**config.mk**
```make
export PLATFORM = ihp-sg13g2
export DESIGN_NAME = icache
export DESIGN_NICKNAME = d
export VERILOG_FILES = /design/src/rtl/icache.sv
export SDC_FILE = /design/constraint.sdc
export NUM_CORES = 2
export LEC_CHECK = 0
export ABC_AREA = 0
export BUFFER_PORTS_ARGS = -buffer_cell sg13g2_buf_2
export CORE_MARGIN = 24
export CORE_UTILIZATION = 60
export CTS_CLUSTER_SIZE = 7
export DETAILED_ROUTE_END_ITERATION = 8
export PLACE_DENSITY_LB_ADDON = 0.25
export SLEW_MARGIN = 20
export SYNTH_ARGS = -nofsm -noshare
export SYNTH_HDL_FRONTEND = slang
export SYNTH_SLANG_ARGS = --single-unit
```
**constraint.sdc**
```tcl
create_clock -name clk -period 2.4 [get_ports clk]
set_input_delay 0 -clock clk [delete_from_list [all_inputs] [get_ports clk]]
set_output_delay 0 -clock clk [all_outputs]
set_load 0.005 [all_outputs]
```
**src/rtl/icache.sv**
```systemverilog
// Direct-mapped instruction cache with one-word lines and a single outstanding fill.
// Hits return in 1 cycle; misses wait as long as needed for mc_done_i, and a flush drops the pending delivery.
module icache #(
  parameter int INDEX_W = 5
) (
  input  logic        clk,
  input  logic        rst,
  input  logic        rdy_i,
  input  logic        if_req_i,
  input  logic [31:0] if_pc_i,
  input  logic        clr_i,
  output logic        if_ok_o,
  output logic [31:0] if_inst_o,
  output logic        mc_req_o,
  output logic [31:0] mc_addr_o,
  input  logic        mc_done_i,
  input  logic [31:0] mc_val_i
);

  localparam int LINES = 1 << INDEX_W;
  localparam int TAG_W = 30 - INDEX_W;

  typedef enum logic {IDLE, FILL} state_t;

  state_t              state_q, state_d;
  logic                drop_q, drop_d;
  logic                if_ok_q, if_ok_d;
  logic [31:0]         if_inst_q, if_inst_d;
  logic [31:0]         mc_addr_q, mc_addr_d;
  logic [LINES-1:0]    valid_q;
  logic [TAG_W-1:0]    tag_mem  [LINES];
  logic [31:0]         data_mem [LINES];

  logic [INDEX_W-1:0]  req_idx, fill_idx;
  logic [TAG_W-1:0]    req_tag, fill_tag;
  logic                hit, fill_we;
  logic                unused_pc_lsb;

  assign req_idx       = if_pc_i[INDEX_W+1:2];
  assign req_tag       = if_pc_i[31:INDEX_W+2];
  assign fill_idx      = mc_addr_q[INDEX_W+1:2];
  assign fill_tag      = mc_addr_q[31:INDEX_W+2];
  assign hit           = valid_q[req_idx] && (tag_mem[req_idx] == req_tag);
  assign unused_pc_lsb = ^if_pc_i[1:0];

  always_comb begin
    state_d   = state_q;
    drop_d    = drop_q;
    if_ok_d   = 1'b0;
    if_inst_d = if_inst_q;
    mc_addr_d = mc_addr_q;
    fill_we   = 1'b0;
    case (state_q)
      IDLE: begin
        // A flush in the request cycle suppresses both the hit delivery and the fill.
        if (if_req_i && !clr_i) begin
          if (hit) begin
            if_ok_d   = 1'b1;
            if_inst_d = data_mem[req_idx];
          end else begin
            mc_addr_d = {if_pc_i[31:2], 2'b00};
            state_d   = FILL;
          end
        end
      end
      FILL: begin
        if (mc_done_i) begin
          fill_we = 1'b1;
          state_d = IDLE;
          drop_d  = 1'b0;
          if (!(drop_q || clr_i)) begin
            if_ok_d   = 1'b1;
            if_inst_d = mc_val_i;
          end
        end else if (clr_i) begin
          drop_d = 1'b1;
        end
      end
      default: state_d = IDLE;
    endcase
  end

  always_ff @(posedge clk) begin
    if (rst) begin
      state_q   <= IDLE;
      drop_q    <= 1'b0;
      if_ok_q   <= 1'b0;
      if_inst_q <= '0;
      mc_addr_q <= '0;
      valid_q   <= '0;
    end else if (rdy_i) begin
      state_q   <= state_d;
      drop_q    <= drop_d;
      if_ok_q   <= if_ok_d;
      if_inst_q <= if_inst_d;
      mc_addr_q <= mc_addr_d;
      if (fill_we) valid_q[fill_idx] <= 1'b1;
    end
  end

  // Tag/data need no reset: the valid bits gate every lookup.
  always_ff @(posedge clk) begin
    if (!rst && rdy_i && fill_we) begin
      tag_mem[fill_idx]  <= fill_tag;
      data_mem[fill_idx] <= mc_val_i;
    end
  end

  assign mc_req_o  = (state_q == FILL) && !mc_done_i;
  assign mc_addr_o = mc_addr_q;
  assign if_ok_o   = if_ok_q;
  assign if_inst_o = if_inst_q;

endmodule

```
==> summary.md <==
| Metric | Value |
|---|---|
| Non-Filler Instances | `around 8,900` |
| Detailed-routed wire length on Metal4 | `approximately 13 mm` |
| Std-Cell Core Area | `271,000 um^2` |
| Power per cell area | `405 nW/um^2` |
| Status | `finished, violations left` |
| Max-cap viol count | `0` |
| Largest net degree at the start of global routing | `17` |
| Global route overflow | `0` |
| Number of top-level pins | `136` |
| Share of the core filled with cells in the final layout | `about three quarters` |
| Synth-to-Final Area Change | `22.8%` |
| Number of nets still failing antenna checks after routing | `0` |
| Standard cell area after detailed placement | `around 180,000 um^2` |
| Clk sink count | `~1,900` |
| Startpoint type of the worst setup path | `flip-flop` |
| Most frequent standard cell in the layout excluding fill and tap cells | `sg13g2_mux2_1` |
| Area of the mapped netlist | `~160,000 um^2` |
| Total of warnings raised by yosys | `1` |
| TritonCTS clock tree | `done` |
| Antenna fix cells | `0` |
| Post-layout total power | `a little over 80 mW` |
| Sequential area share after synthesis | `a little under three fifths` |
| Slowest cell delay on critical path | `roughly 0.37 ns` |
| Hold Path Class | `in -> reg` |
| Highest-count cells in the layout ignoring fill and taps | `sg13g2_mux2_1, sg13g2_tiehi, sg13g2_dfrbpq_1` |
| Vias per std cell | `6.41` |
| Max Clock Skew | `roughly 0.019 ns` |
| Fill cell instance count of the final layout | `approximately 10,000` |
| IR Drop Worst-Case VDD | `10.1 mV` |
| Xor/xnor cell area share of the yosys netlist | `less than 1%` |
| RePlAce Congestion | `0.504` |
| DRC | `0` |
| Basic-gate share of the synthesized area counting and, or, nand and nor cells | `3.31%` |
| Setup repair after global routing missed its margin | `yes` |
| Slew at the pin closest to its max-slew limit | `about 0.63 ns` |
| Worst setup margin | `-0.0563 ns` |
| Synth top area share | `between 50% and 60%` |
| Violated checks | `max-fanout violations, negative setup slack` |
| Die height | `between 500 and 600 um` |
| Pins over their fanout limit | `1` |
| Starting density of the core | `between 60% and 70%` |
| Overall Global Routing Usage | `13.8%` |
| Number of pins with negative max-slew slack in the final report | `0` |
| Category of the critical setup timing path | `reg -> reg` |
| Clock insertion delay at the later pin of the skew report | `roughly 0.45 ns` |
| Distinct cells, synth | `38` |
| Hold slack final | `0.149 ns` |
| Ratio of final minimum period to clock period | `102%` |
| Final instance area | `roughly 200,000 um^2` |
| Ordered list of cells on the worst path | `mux4_1, mux2_1, nand2_1, nand4_1, xor2_1, nor4_2, nand4_1, buf_8, buf_16, buf_8, o21ai_1, nand3_1` |
| Tapcells inserted | `0` |
| Wire length on Metal3 | `162 mm` |
| Maximum buffer depth of the clock tree | `4` |
| Floorplan die width | `~570 um` |
| PortBufs | `approximately 130` |
| Arrival time reported for the critical path endpoint | `2.76 ns` |
| Level count of the clock H-tree | `6` |
| Antenna violations before repair | `2` |
| Dominant combinational cell family by area after synthesis | `multiplexers` |
| Post-detailed-route wirelength per cell | `roughly 40 um` |
| Max-slew headroom | `about three quarters` |
| Cells after synthesis | `roughly 6,000` |
| Routed via count | `57,000` |
| Inserted Clock Buffers | `roughly 360` |
| Leakage power of the design | `around 6000 nW` |
| Number of cells after detailed placement | `8,409` |
| HPWL after detailed placement | `between 200 and 300 mm` |
| Post-synthesis sequential element count | `between 1,500 and 2,000` |
| Iter 0 DRT Violations | `3,550` |
| Wire length of the first global-routing pass | `slightly above 500 mm` |
| Metal2 layer wirelength in the final routing | `about 190 mm` |
| Library cell contributing the largest single delay on the critical path | `sg13g2_nand4_1` |
| Number of rows in the core area | `roughly 140` |
| Number of global-route vias before repair | `59,500` |
| Fraction of synthesized area in multiplexers | `~33%` |
| Maximum fanout along the worst path | `5` |
| Fraction of the mapped netlist area in compound gates | `under 10%` |
| Wire length reported by the detailed router | `between 300 and 400 mm` |
| Syn Area/Cell | `27.3 um^2` |
| Setup TNS | `-0.300 ns` |
| Count of endpoints failing hold in the final timing report | `0` |
| Pre-CTS setup slack | `-0.366 ns` |
| CTS root buffer | `sg13g2_buf_16` |
| First-pass iteration count of the detailed router | `5` |
| Final-stage net count | `a little under 9,000` |
| Post-synth top area cell | `sg13g2_dfrbpq_1` |
| Cell types occupying the most area after synthesis | `sg13g2_dfrbpq_1, sg13g2_mux2_1, sg13g2_mux4_1` |
| CTS clk-pin slew, worst paths | `roughly 0.020 ns` |
| Minimum clock period | `2.46 ns` |
| Number of setup violations in the final report | `16` |
| Critical Path Sink Type | `flip-flop` |
| Share of final-layout standard cells stronger than drive strength 1 | `approximately 10%` |
| Maximum clock frequency | `slightly above 400 MHz` |
| Area enclosed by the die boundary | `about 330,000 um^2` |
| Required time at the worst-slack endpoint | `2.71 ns` |
-- power breakdown --
part / switching (mW) / internal, mW
Combinational: 1.48 / 1.43
Clock: 10.8 / 24.3
Sequential: 0.0939 / 43.7
Total: 12.4 / 69.4
-- cell families (layout without fill, tap and decap cells) --
family / count (synthesis) / after routing
DFF: 1921 / 1921
other: 2 / 1923
xor gates and xnor gates: 19 / 19
buffers and inverters: 746 / 1689
AOI/OAI and AO/OA: 251 / 251
and+or+nand+nor: 598 / 598
muxes: 2483 / 2483
-- path summary, 6_finish.rpt --
kind | startpoint | endpoint | slack [ns] | depth (start not counted)
worst max register to register | tag_mem[13][22]$_DFFE_PP_ | if_inst_o[22]$_SDFFE_PP0P_ | -0.06 | 12
worst min register to register | valid_q[29]$_SDFFE_PP0P_ | valid_q[29]$_SDFFE_PP0P_ | 0.30 | 2
worst max-delay path | tag_mem[13][22]$_DFFE_PP_ | if_inst_o[22]$_SDFFE_PP0P_ | -0.06 | 12
worst min-delay path | mc_val_i[24] | data_mem[25][24]$_DFFE_PP_ | 0.15 | 3
-- critical path, delay by kind of cell (launching register included) --
kind	cells	cell delay, ns
DFF	1	0.18
xor gates and xnor gates	1	0.29
and+or+nand+nor	5	1.01
AOI/OAI and AO/OA	1	0.12
buffers and inverters	3	0.36
muxes	2	0.36
-- registers in the layout, indices dropped and copies added, names as in the netlist --
register	cells
data_mem	1024
tag_mem	800
if_inst_o	32
valid_q	32
mc_addr_o	30
drop_q	1
if_ok_o	1
state_q	1
-- area by class of cell --
class / instances / area (um^2) / share of cell area (%)
Sequential cell: 1921 / 94100 / 46.6
Multi-Input combinational cell: 3351 / 62900 / 31.1
Clock buffer: 401 / 18200 / 9.01
Tie cell: 1923 / 14000 / 6.91
Timing Repair Buffer: 1244 / 12600 / 6.22
Inverter: 43 / 240 / 0.119
Clock inverter: 1 / 10.9 / 0.00539
-- cell usage after synthesis --
cell,instances
sg13g2_a21o_1,2
sg13g2_a21oi_1,61
sg13g2_a221oi_1,26
sg13g2_a22oi_1,40
sg13g2_and2_1,23
sg13g2_and3_1,5
sg13g2_and4_1,4
sg13g2_buf_1,426
sg13g2_buf_16,18
sg13g2_buf_2,170
sg13g2_buf_4,35
sg13g2_buf_8,54
sg13g2_dfrbpq_1,1921
sg13g2_inv_1,40
sg13g2_inv_2,3
sg13g2_mux2_1,2001
sg13g2_mux4_1,482
sg13g2_nand2_1,52
sg13g2_nand2b_1,138
sg13g2_nand3_1,58
sg13g2_nand3b_1,2
sg13g2_nand4_1,10
sg13g2_nor2_1,110
sg13g2_nor2_2,1
sg13g2_nor2b_1,71
sg13g2_nor2b_2,2
sg13g2_nor3_1,56
sg13g2_nor3_2,1
sg13g2_nor4_1,10
sg13g2_nor4_2,5
sg13g2_o21ai_1,122
sg13g2_or2_1,12
sg13g2_or3_1,33
sg13g2_or4_1,5
sg13g2_tiehi,1
sg13g2_tielo,1
sg13g2_xnor2_1,5
sg13g2_xor2_1,14
-- per-layer routing --
metal | track usage, % | part of all wire, % | vias to the layer above
Metal1 | - | - | 27800
Metal2 | 33.4 | 52 | 27600
Metal3 | 22.5 | 45 | 1544
Metal4 | 0.433 | 3.5 | 30
Metal5 | 0 | 0.065 | -
-- repair_timing --
item | CTS | global route
setup endpoints to repair | 193 | 100
setup buffers | 5 | 9
hold buffers | 63 | 0
hold endpoints to repair | 669 | 0
pin swaps | 10 | 33
gates resized for setup | 10 | 42
(Power assumes the default switching activity.)
